<file path="config.mk">
export PLATFORM = asap7
export DESIGN_NAME = bin2bcd_hs
export DESIGN_NICKNAME = d
export VERILOG_FILES = /design/src/rtl/bin2bcd_hs.sv
export SDC_FILE = /design/constraint.sdc
export NUM_CORES = 1
export LEC_CHECK = 0
export ABC_AREA = 1
export ABC_CLOCK_PERIOD_IN_PS = 305
export BUFFER_PORTS_ARGS = -buffer_cell BUFx2_ASAP7_75t_R
export CAP_MARGIN = 20
export CORE_MARGIN = 0.5
export CORE_UTILIZATION = 55
export CORNER = TC
export DETAILED_ROUTE_END_ITERATION = 10
export GPL_TIMING_DRIVEN = 0
export PLACE_DENSITY_LB_ADDON = 0.2
export SYNTH_ARGS = -nofsm -noshare
export SYNTH_HDL_FRONTEND = slang
export SYNTH_SLANG_ARGS = --single-unit
</file>
<file path="constraint.sdc">
# times in ps, capacitances in fF
create_clock -name clk -period 305 [get_ports clk]
set_clock_uncertainty 20 [all_clocks]
set_input_delay 30.5 -clock clk [delete_from_list [all_inputs] [get_ports clk]]
set_output_delay 30.5 -clock clk [all_outputs]
set_load 5 [all_outputs]
</file>
<file path="src/rtl/bin2bcd_hs.sv">
// bin2bcd_hs: sequential binary-to-BCD converter (shift-add-3) with
// valid/ready handshakes, overflow saturation and significant-digit count.
//
// Ports:
//   clk, rst_n        clock, async active-low reset
//   din/din_vld/din_rdy        binary input handshake (din_rdy only in IDLE)
//   bcd_dout/dout_vld/dout_rdy BCD result handshake, digit k in [4k+3:4k]
//   sign              result negative (signed build only, else 0)
//   ndigits           significant digits (1 for zero, DIGITS on overflow)
//   ovf               value exceeded 10^DIGITS-1 (bcd_dout saturates to 9s)
//
// Build option: define BIN2BCD_SIGNED_EN to treat din as two's complement.
module bin2bcd_hs #(
   parameter int DIN_W  = 20,
   parameter int DIGITS = 7,
   localparam int NDW   = $clog2(DIGITS + 1)
) (
   input  logic                  clk,
   input  logic                  rst_n,
   input  logic [DIN_W-1:0]      din,
   input  logic                  din_vld,
   output logic                  din_rdy,
   output logic [4*DIGITS-1:0]   bcd_dout,
   output logic                  sign,
   output logic [NDW-1:0]        ndigits,
   output logic                  ovf,
   output logic                  dout_vld,
   input  logic                  dout_rdy
);

   localparam int CW = $clog2(DIN_W);
   localparam int BW = 4 * DIGITS;

   typedef enum logic [2:0] {
      S_IDLE  = 3'b001,
      S_SHIFT = 3'b010,
      S_DONE  = 3'b100
   } state_t;

   state_t state, state_nxt;

   logic [CW-1:0]    cnt;
   logic [DIN_W-1:0] sr, sr_nxt, mag;
   logic [BW-1:0]    dig, adj, dig_nxt;
   logic             ovf_q, ovf_nxt, sh_out;
   logic [NDW-1:0]   nd_nxt;
   logic             accept, last, take;

   assign din_rdy = (state == S_IDLE);
   assign accept  = din_vld && din_rdy;
   assign last    = (cnt == CW'(DIN_W - 1));
   assign take    = dout_vld && dout_rdy;

   // add-3 correction, then shift {digits, sr} left; the bit leaving the
   // top digit means the value no longer fits in DIGITS digits
   always_comb begin
      adj = '0;
      for (int k = 0; k < DIGITS; k++) begin
         if (dig[4*k +: 4] >= 4'd5)
            adj[4*k +: 4] = dig[4*k +: 4] + 4'd3;
         else
            adj[4*k +: 4] = dig[4*k +: 4];
      end
   end

   assign {sh_out, dig_nxt, sr_nxt} = {adj, sr, 1'b0};
   assign ovf_nxt = ovf_q | sh_out;

   always_comb begin
      nd_nxt = NDW'(1);
      for (int k = 0; k < DIGITS; k++) begin
         if (dig_nxt[4*k +: 4] != 4'd0)
            nd_nxt = NDW'(k + 1);
      end
      if (ovf_nxt)
         nd_nxt = NDW'(DIGITS);
   end

   always_comb begin
      state_nxt = state;
      case (state)
         S_IDLE:  if (din_vld)  state_nxt = S_SHIFT;
         S_SHIFT: if (last)     state_nxt = S_DONE;
         S_DONE:  if (take)     state_nxt = S_IDLE;
         default:               state_nxt = S_IDLE;
      endcase
   end

   always_ff @(posedge clk or negedge rst_n) begin
      if (!rst_n)
         state <= S_IDLE;
      else
         state <= state_nxt;
   end

   always_ff @(posedge clk or negedge rst_n) begin
      if (!rst_n) begin
         sr    <= '0;
         dig   <= '0;
         ovf_q <= 1'b0;
         cnt   <= '0;
      end else if (accept) begin
         sr    <= mag;
         dig   <= '0;
         ovf_q <= 1'b0;
         cnt   <= '0;
      end else if (state == S_SHIFT) begin
         sr    <= sr_nxt;
         dig   <= dig_nxt;
         ovf_q <= ovf_nxt;
         if (!last)
            cnt <= cnt + 1'b1;
      end
   end

   // result registers load on the DONE entry edge; dout_vld follows one
   // cycle later so the outputs are settled a full cycle before offered
   always_ff @(posedge clk or negedge rst_n) begin
      if (!rst_n) begin
         bcd_dout <= '0;
         ovf      <= 1'b0;
         ndigits  <= NDW'(1);
         dout_vld <= 1'b0;
      end else begin
         if (state == S_SHIFT && last) begin
            bcd_dout <= ovf_nxt ? {DIGITS{4'h9}} : dig_nxt;
            ovf      <= ovf_nxt;
            ndigits  <= nd_nxt;
         end
         dout_vld <= (state == S_DONE) && (state_nxt == S_DONE);
      end
   end

`ifdef BIN2BCD_SIGNED_EN
   logic sign_q;

   // ~din+1 of the most negative value is its correct unsigned magnitude
   assign mag = din[DIN_W-1] ? (~din + 1'b1) : din;

   always_ff @(posedge clk or negedge rst_n) begin
      if (!rst_n) begin
         sign_q <= 1'b0;
         sign   <= 1'b0;
      end else begin
         if (accept)
            sign_q <= din[DIN_W-1];
         if (state == S_SHIFT && last)
            sign <= sign_q;
      end
   end
`else
   assign mag  = din;
   assign sign = 1'b0;
`endif

endmodule
</file>
==> impl_metrics.tcl, run 1 <==
set metrics [dict create \
    outcome "finished clean" \
    antenna_cells 0 \
    cts-root-buf "BUFx4_ASAP7_75t_R" \
    timing.final.hold_violations 0 \
    grt_start_max_net_pins 39 \
    initial_core_utilization 0.569 \
    synth-warning-count 1 \
    clkSlewWorstSetupHoldPaths_ps 26 \
    crit_chain "AOI21x1 > XOR2x2 > NOR2x1 > NAND3x1 > NOR2x1 > AND2x4 > AOI21x1" \
    grt_pass1_vias 4437 \
    finalSetupTns_ps 0 \
    setup_violations 0 \
    grt_setup_unrepaired "no" \
    period_minus_slack_ps 297 \
    multi_input_area_um2 26.6 \
    dr.first_iter.drc_count 111 \
    synth.cells.most_frequent "INVx1_ASAP7_75t_R, DFFASRHQNx1_ASAP7_75t_R, AO22x1_ASAP7_75t_R, AND3x1_ASAP7_75t_R, AOI21x1_ASAP7_75t_R" \
    slew_of_the_pin_with_the_lowest_slew_margin_ps 98.3 \
    clk-insertion-delay-late_ps 65 \
    finalHoldWorstSlack_ps 1.84 \
    slowest_delay_ps 81 \
    seq_area_um2 34.1 \
    setup.worst_path.end_class "register" \
    mapped_area_um2 67.6 \
    dp_hpwl_um 903 \
    post_synthesis_cell_count 449 \
    setup_ws_ps 7.92 \
    cp.arrival_ps 324 \
    yosys.cell_types.count 36 \
    holdPathEnd "dout_vld" \
    share_of_yosys_cell_area_claimed_by_the_top_area_cell_type 0.504 \
    wl_per_cell_um 1.72 \
    synth-async-reset-ratio 1.00 \
    holdCritPathClass "in2reg" \
    synth_top_area_cell "DFFASRHQNx1_ASAP7_75t_R" \
    m3_length_um 662 \
    hold_path_depth 5 \
    grt.m2_usage 0.262 \
    io_buffer_count 57 \
    rows 40 \
    timing_max_transition_violations_final 0 \
    final_core_util 0.713 \
    ant_nets 0 \
    vdd.ir_drop.worst_v 0.00470 \
    m4WireLength_um 129 \
    final_net_count 687 \
    die_x_um 12.1 \
    maxCapViolations 0 \
    pin_count 59 \
    htreeDepth 3 \
    cp_slowest_cell "DFFASRHQNx1_ASAP7_75t_R" \
    power_leakage_nw 64.1 \
    cts_buffers 9 \
    critPathKind "reg2reg" \
    remaining_drc_errors 0 \
    m3_routing_resource_usage_after_global_routing 0.220 \
    cell_pwr_density_mw_per_mm2 9840 \
    synth_top_flop_cell "DFFASRHQNx1_ASAP7_75t_R" \
    die-area_um2 146 \
    coreArea_um2 119 \
    gr-total-overflow 0 \
    clockBufferDepth 2 \
    drt-total-wl_um 1290 \
    syn-mean-instance-area_um2 0.151 \
    hp-start "dout_rdy" \
    total_of_fill_cells_in_the_finished_design 567 \
    grt_pass1_wl_um 2070 \
    grt_util_m4 0.0225 \
    ratio_of_cells_with_drive_above_1_in_the_final_layout 0.314 \
    reg2reg_from "dig[20]" \
    post-place-ws_ps 6.81 \
    critical_path.reg2reg.endpoint "ndigits[2]" \
    layout_overhead_on_the_synthesized_area_pct 25.4 \
    reg2reg_depth 7 \
    critical_path.top_delay_family "simple AND/OR/NAND/NOR gates" \
    setup.reg_to_reg.worst_slack_ps 8 \
    gpl.final_weighted_congestion 0.544 \
    most_repeated_cell_in_the_gate_level_netlist_after_synthesis "INVx1_ASAP7_75t_R" \
    postSynthRegisterBits 90 \
    grt-busiest-layer "M2" \
    worst-path-buf-inv 0 \
    ys_seq_area_frac 0.504 \
    vias 4956 \
    cts.sink_count 90 \
    worstSetupPathDepth 7 \
    cp-start-kind "register" \
    sum_of_internal_switching_and_leakage_power_mw 0.835 \
    tritoncts "done" \
    groute.usage.overall 0.108 \
    m2Wirelength_um 462 \
    post-route-period-util 0.974 \
    data_required_time_of_the_worst_path_ps 332 \
    drt_first_pass_iters 6 \
    routed_via_density 6.63 \
    max_freq_mhz 3370 \
    yosys-top-cells-area "DFFASRHQNx1_ASAP7_75t_R, INVx1_ASAP7_75t_R, AO22x1_ASAP7_75t_R" \
    worst_slew_margin_rel 0.693 \
    critical_path_peak_fanout 5 \
    die-height_um 12.1 \
]
## worst max path at each step
stage / from / to / slack, ps
after global placement: cnt[1] / bcd_dout[26] / 12
after CTS: cnt[1] / bcd_dout[26] / 4
after detailed placement: dig[24] / ndigits[2] / 7
after global routing: dig[24] / ndigits[2] / 0.7
after floorplan: dig[24] / ndigits[2] / 26
final: dig[20] / ndigits[2] / 8
## final cells by class
cell class / instances / share of cell area
sequential: 90 / 0.402
timing repair buffer: 114 / 0.105
clock buffer: 16 / 0.0235
multi-input combinational: 222 / 0.313
tie: 91 / 0.0469
buffer: 23 / 0.0232
tap: 80 / 0.0275
inverter: 112 / 0.0584
## cells by family (layout without fill, tap and decap cells)
logic type / after synthesis / in the layout / synth area share
AOI/OAI and AO/OA: 128 / 128 / 0.244
xor gates and xnor gates: 15 / 15 / 0.0358
buffers and inverters: 135 / 265 / 0.102
DFF: 90 / 90 / 0.504
other: 2 / 91 / 0.00129
and+or+nand+nor: 79 / 79 / 0.113
## registers in the layout, indices dropped and copies added (netlist names)
| signal | flops |
|---|---|
| bcd_dout | 28 |
| cnt | 5 |
| dig | 28 |
| dout_vld | 1 |
| ndigits | 3 |
| ovf | 1 |
| ovf_q | 1 |
| sr | 20 |
| state | 3 |
## layer usage
| layer | vias up | share of wire |
|---|---|---|
| M7 | - | 0 |
| M6 | 0 | 0 |
| M5 | 0 | 0.026 |
| M4 | 49 | 0.10 |
| M3 | 355 | 0.51 |
| M2 | 2740 | 0.36 |
| M1 | 1812 | - |
## power breakdown
group	switching [mW]	internal [mW]
combinational	0.162	0.117
sequential	0.0235	0.301
clock	0.111	0.120
total	0.297	0.538
## cells in the final DEF (no fill, tap or decap), types with 15 or more instances in the layout
cell	instances
AND3x1_ASAP7_75t_R	24
NOR2x1_ASAP7_75t_R	21
AOI21x1_ASAP7_75t_R	23
BUFx3_ASAP7_75t_R	15
AO221x1_ASAP7_75t_R	19
INVx1_ASAP7_75t_R	108
DFFASRHQNx1_ASAP7_75t_R	90
TIEHIx1_ASAP7_75t_R	90
BUFx2_ASAP7_75t_R	119
AO22x1_ASAP7_75t_R	33
## repair_timing
action                                 CTS  global route
hold buffers                            48             1
endpoints found under the hold margin  119             1
pin swaps                                0             1
setup buffers                            0             6
gates resized for setup                  1             2
setup endpoints to repair                1            11
## metrics by stage
| step | cell area [um^2] | std cells |
|---|---|---|
| 5_1_grt | 84.8 | 748 |
| 4_1_cts | 84.2 | 741 |
| 2_1_floorplan | 71.5 | 538 |
| 6_report | 84.8 | 748 |
| 3_3_place_gp | 78.0 | 675 |
| 3_5_place_dp | 78.7 | 677 |
## worst min-delay path: cells and delay by family
family / cells / cell delay [ps]
buffers and inverters: 4 / 50
AOI/OAI and AO/OA: 1 / 23
(Power assumes the default switching activity.)
==> run 2: changes to the inputs <==
ABC_AREA = 0   (was 1)
SKIP_CTS_REPAIR_TIMING = 1   (was not set)
SKIP_LAST_GASP = 1   (was not set)
==> run 2 against run 1 <==
Effect of this change: total power is 11% higher; non-clock buffer count is 38 higher; cell area is 3.9% higher; largest power group is now combinational logic.
==> impl_metrics.tcl, run 2 <==
set metrics [dict create \
    share_of_yosys_cell_area_claimed_by_the_top_area_cell_type 0.504 \
    grt_pass1_wl_um 2020 \
    die-height_um 12.1 \
    initial_core_utilization 0.569 \
    worst-path-buf-inv 0 \
    finalSetupTns_ps 0 \
    clkSlewWorstSetupHoldPaths_ps 26 \
    ratio_of_cells_with_drive_above_1_in_the_final_layout 0.355 \
    cts_buffers 9 \
    period_minus_slack_ps 304 \
    data_required_time_of_the_worst_path_ps 346 \
    pin_count 59 \
    post-place-ws_ps -21.4 \
    layout_overhead_on_the_synthesized_area_pct 30.0 \
    most_repeated_cell_in_the_gate_level_netlist_after_synthesis "DFFASRHQNx1_ASAP7_75t_R" \
    post_dp_cell_area_um2 79.0 \
    tritoncts "done" \
    synth_top_area_cell "DFFASRHQNx1_ASAP7_75t_R" \
    finalHoldWorstSlack_ps 0.944 \
    postLayoutCellArea_um2 88.1 \
    largestRegisters "bcd_dout (28), dig (28), sr (20)" \
    post_synthesis_cell_count 446 \
    holdCritPathClass "in2async" \
    remaining_drc_errors 0 \
    gpl.final_weighted_congestion 0.530 \
    worst_slew_margin_rel 0.365 \
    post-route-period-util 0.998 \
    sum_of_internal_switching_and_leakage_power_mw 0.928 \
    dr.first_iter.drc_count 111 \
    crit_chain "OA211x2 > AO21x2 > OA211x2 > AND3x2 > OA211x2 > OA22x2" \
    cts-root-buf "BUFx4_ASAP7_75t_R" \
    postSynthRegisterBits 90 \
    cp-start-kind "register" \
    slew_of_the_pin_with_the_lowest_slew_margin_ps 203 \
    maxCapViolations 0 \
    max_freq_mhz 3280 \
    outcome "finished clean" \
    groute.usage.overall 0.106 \
    coreArea_um2 119 \
    worstSetupPathDepth 6 \
    drt_first_pass_iters 4 \
    drt-total-wl_um 1360 \
    layout.cells.most_common "BUFx2_ASAP7_75t_R" \
    antenna_cells 0 \
    setup.worst_path.end_class "register" \
    cts.sink_count 90 \
    yosys-top-cells-area "DFFASRHQNx1_ASAP7_75t_R, INVx1_ASAP7_75t_R, OAI21x1_ASAP7_75t_R" \
    timing.final.hold_violations 0 \
    ys_seq_area_frac 0.504 \
    timing_max_transition_violations_final 0 \
    rows 40 \
    cp_slowest_cell "DFFASRHQNx1_ASAP7_75t_R" \
    setup_ws_ps 0.542 \
    layout_common_cells "BUFx2_ASAP7_75t_R, DFFASRHQNx1_ASAP7_75t_R, TIEHIx1_ASAP7_75t_R" \
    ant_nets 0 \
    synth_top_flop_cell "DFFASRHQNx1_ASAP7_75t_R" \
    die_x_um 12.1 \
    m2Wirelength_um 447 \
    clk-insertion-delay-late_ps 65 \
    dpl.cell_count 674 \
    synth.cells.most_frequent "DFFASRHQNx1_ASAP7_75t_R, INVx1_ASAP7_75t_R, OAI21x1_ASAP7_75t_R, AO21x1_ASAP7_75t_R, OR3x1_ASAP7_75t_R" \
    synth-warning-count 1 \
    vdd.ir_drop.worst_v 0.00553 \
    power_leakage_nw 71.2 \
    m4WireLength_um 149 \
    grt_setup_unrepaired "yes" \
    final_net_count 714 \
    slowest_delay_ps 81 \
    critical_path_peak_fanout 6 \
    clockBufferDepth 2 \
    htreeDepth 3 \
    timing.critical_path.mode_cell "OA211x2_ASAP7_75t_R" \
    total_of_fill_cells_in_the_finished_design 576 \
    yosys.cell_types.count 34 \
    die-area_um2 146 \
    syn-mean-instance-area_um2 0.152 \
    post_layout_nonfiller_instances 775 \
    grt_pass1_vias 4367 \
    reg2reg_depth 6 \
    gr-total-overflow 0 \
    cp.arrival_ps 345 \
    vias 5145 \
    critical_path.top_delay_family "compound AO/OA/AOI/OAI gates" \
    m3_length_um 734 \
    io_buffer_count 57 \
    dp_hpwl_um 910 \
    wl_per_cell_um 1.76 \
    synth-async-reset-ratio 1.00 \
    routed_via_density 6.64 \
    setup_violations 0 \
    cell_pwr_density_mw_per_mm2 10500 \
    final_core_util 0.740 \
    mapped_area_um2 67.7 \
    grt_start_max_net_pins 48 \
    critPathKind "reg2reg" \
]
run 2: cell count changes after synthesis, sizes merged, moves of 7 or more:
cell and delta:
AO21 +20, AO22 -40, AOI21 -21, BUF +8
INV -37, NAND2 +7, NOR2 -20, OA21 +8
OA211 +12, OAI21 +16, OAI22 +13, OR3 +23
XOR2 -12
run 2: worst paths after layout:
| check | slack, ps | from | endpoint |
|---|---|---|---|
| min in group clk | 2 | dout_rdy | dout_vld |
| max in group asynchronous | 150 | rst_n | state[2] |
| setup / recovery | 0.5 | dig[20] | ndigits[0] |
| hold reg to reg | 36 | bcd_dout[12] | bcd_dout[12] |
| hold / removal | 0.9 | rst_n | state[0] |
| setup reg to reg | 0.5 | dig[20] | ndigits[0] |
run 2: layout make-up:
type | count | area (um^2) | share of cell area
Clock buffer | 14 | 1.88 | 0.0214
Inverter | 75 | 3.28 | 0.0372
Tie cell | 91 | 3.98 | 0.0452
Tap cell | 80 | 2.33 | 0.0265
Timing Repair Buffer | 144 | 11.6 | 0.131
Multi-Input combinational cell | 248 | 28.1 | 0.319
Buffer | 31 | 2.67 | 0.0303
Clock inverter | 2 | 0.160 | 0.00182
Sequential cell | 90 | 34.1 | 0.387
run 2: cell families after synthesis:
logic type,synth area share
other,0.00129
XOR/XNOR,0.0213
buffers and inverters,0.0844
flip-flops,0.504
AND/OR/NAND/NOR,0.150
AO/OA/AOI/OAI,0.239
run 2: report_power, final:
| group | internal, mW | total (mW) | switching [mW] |
|---|---|---|---|
| Sequential | 0.306 | 0.336 | 0.0299 |
| Clock | 0.119 | 0.235 | 0.116 |
| Combinational | 0.159 | 0.357 | 0.198 |
| Total | 0.584 | 0.928 | 0.344 |
run 2: layer usage:
| metal | track usage | share of wire |
|---|---|---|
| M3 | 0.222 | 0.54 |
| M4 | 0.0268 | 0.11 |
| M2 | 0.243 | 0.33 |
| M6 | 0 | 0 |
| M7 | 0 | 0 |
| M5 | 0.0265 | 0.023 |
run 2: worst min-delay path: stages:
cell                delay [ps]
BUFx2_ASAP7_75t_R           13
BUFx2_ASAP7_75t_R           16
BUFx3_ASAP7_75t_R           14
BUFx2_ASAP7_75t_R           18
BUFx24_ASAP7_75t_R          24
==> run 3: changes to the inputs <==
ABC_CLOCK_PERIOD_IN_PS = 390   (was 305)
clock period = 390 ps   (was 305 ps; I/O delays follow)
==> run 3 against run 2 <==
Effect of this change: sequential power fell by 22%; first-iteration DRC count rose by 8.1%; cell count fell by 5.0%; critical endpoint is now bcd_dout[17].
==> impl_metrics.tcl, run 3 (synthesis results as in run 2) <==
set metrics [dict create \
    clk-insertion-delay-late_ps 65 \
    critPathKind "reg2reg" \
    cts-root-buf "BUFx4_ASAP7_75t_R" \
    pin_count 59 \
    worstSetupPathDepth 6 \
    cp-start-kind "register" \
    ant_nets 0 \
    layout_common_cells "BUFx2_ASAP7_75t_R, DFFASRHQNx1_ASAP7_75t_R, TIEHIx1_ASAP7_75t_R" \
    m3_length_um 683 \
    post-route-period-util 0.846 \
    hp-start "din[0]" \
    cp.arrival_ps 355 \
    layout.cells.most_common "BUFx2_ASAP7_75t_R" \
    coreArea_um2 119 \
    maxCapViolations 0 \
    slowest_delay_ps 72 \
    m2Wirelength_um 426 \
    critical_path.top_delay_family "simple AND/OR/NAND/NOR gates" \
    cell_pwr_density_mw_per_mm2 8410 \
    rows 40 \
    drt-total-wl_um 1270 \
    setup.reg_to_reg.worst_slack_ps 60 \
    vias 4935 \
    reg2reg_from "cnt[2]" \
    dp_hpwl_um 910 \
    max_freq_mhz 3030 \
    ratio_of_cells_with_drive_above_1_in_the_final_layout 0.313 \
    cp_startpoint "cnt[2]" \
    power_leakage_nw 64.6 \
    grt_start_max_net_pins 48 \
    timing_max_transition_violations_final 0 \
    drt_first_pass_iters 4 \
    worst-path-buf-inv 3 \
    largestRegisters "bcd_dout (28), dig (28), sr (20)" \
    routed_via_density 6.71 \
    io_buffer_count 57 \
    slew_of_the_pin_with_the_lowest_slew_margin_ps 76.8 \
    m4WireLength_um 136 \
    die-area_um2 146 \
    finalSetupTns_ps 0 \
    grt-busiest-layer "M2" \
    die_x_um 12.1 \
    setup.worst_path.end_class "register" \
    data_required_time_of_the_worst_path_ps 415 \
    groute.usage.overall 0.106 \
    die-height_um 12.1 \
    clkSlewWorstSetupHoldPaths_ps 27 \
    cts_buffers 9 \
    grt.m2_usage 0.243 \
    gpl.final_weighted_congestion 0.530 \
    cp_slowest_cell "DFFASRHQNx1_ASAP7_75t_R" \
    clockBufferDepth 2 \
    worst_slew_margin_rel 0.760 \
    grt_pass1_wl_um 2020 \
    vdd.ir_drop.worst_v 0.00425 \
    setup_violations 0 \
    critical_path.reg2reg.endpoint "bcd_dout[17]" \
    final_core_util 0.709 \
    final_net_count 675 \
    period_minus_slack_ps 330 \
    reg2reg_depth 6 \
    grt_util_m4 0.0268 \
    holdCritPathClass "in2reg" \
    layout_overhead_on_the_synthesized_area_pct 24.6 \
    tritoncts "done" \
    outcome "finished clean" \
    m3_routing_resource_usage_after_global_routing 0.222 \
    antenna_cells 0 \
    wl_per_cell_um 1.73 \
    remaining_drc_errors 0 \
    critical_path_peak_fanout 10 \
    htreeDepth 3 \
    initial_core_utilization 0.569 \
    crit_chain "INVx1 > OR5x1 > OR4x1 > BUFx6f > BUFx3 > OAI22x1" \
    grt_pass1_vias 4367 \
    worstSetupEndpoint "bcd_dout[17]" \
    timing.final.hold_violations 0 \
    cts.sink_count 90 \
    gr-total-overflow 0 \
    dr.first_iter.drc_count 120 \
    grt_setup_unrepaired "no" \
]
## run 3: changes by cell type in the layout (fill, tap and decap cells not counted), sizes merged
cell,delta
BUF,-39
## run 3: per-layer routing
| metal | share of wire | vias up |
|---|---|---|
| M1 | - | 1848 |
| M7 | 0 | - |
| M2 | 0.33 | 2724 |
| M3 | 0.54 | 322 |
| M4 | 0.11 | 41 |
| M5 | 0.022 | 0 |
| M6 | 0 | 0 |
## run 3: how the worst min path moves through the flow
stage	end	cells after the start
3_5_place_dp	bcd_dout[12]	1
2_1_floorplan	ndigits[0]	0
3_3_place_gp	bcd_dout[1]	1
5_1_grt	sr[0]	4
6_report	sr[0]	4
4_1_cts	bcd_dout[8]	2
## run 3: stage by stage
stage               setup WS [ps]  hold WS [ps]  cell area [um^2]  std cells  power [mW]
floorplan                    88.0         -7.67              71.6        535       0.478
detailed placement           63.6          37.3              79.0        674       0.521
finish                       59.9          7.40              84.4        736       0.710
global placement             68.8          36.7              78.1        672       0.514
CTS                          61.1         -36.6              81.1        690       0.702
global route                 52.7          4.18              84.4        736       0.735
## run 3: where the power goes
group	switching, mW	total [mW]	internal, mW
Sequential	0.0233	0.263	0.239
Clock	0.0903	0.183	0.0929
Combinational	0.148	0.264	0.116
Total	0.262	0.710	0.448
## run 3: layout make-up
class / instances / area [um^2]
clock inverters: 2 / 0.160
tie cells: 91 / 3.98
clock buffers: 14 / 1.88
inverters: 75 / 3.28
plain buffers: 31 / 2.43
fillers: 593 / 34.6
multi-input cells: 248 / 27.8
well taps: 80 / 2.33
repair buffers: 105 / 8.40
flip-flops and latches: 90 / 34.1
## run 3: worst min-delay path: cells and delay by family
kind                   cells  cell delay [ps]
AOI/OAI and AO/OA          1               22
buffers and inverters      3               49
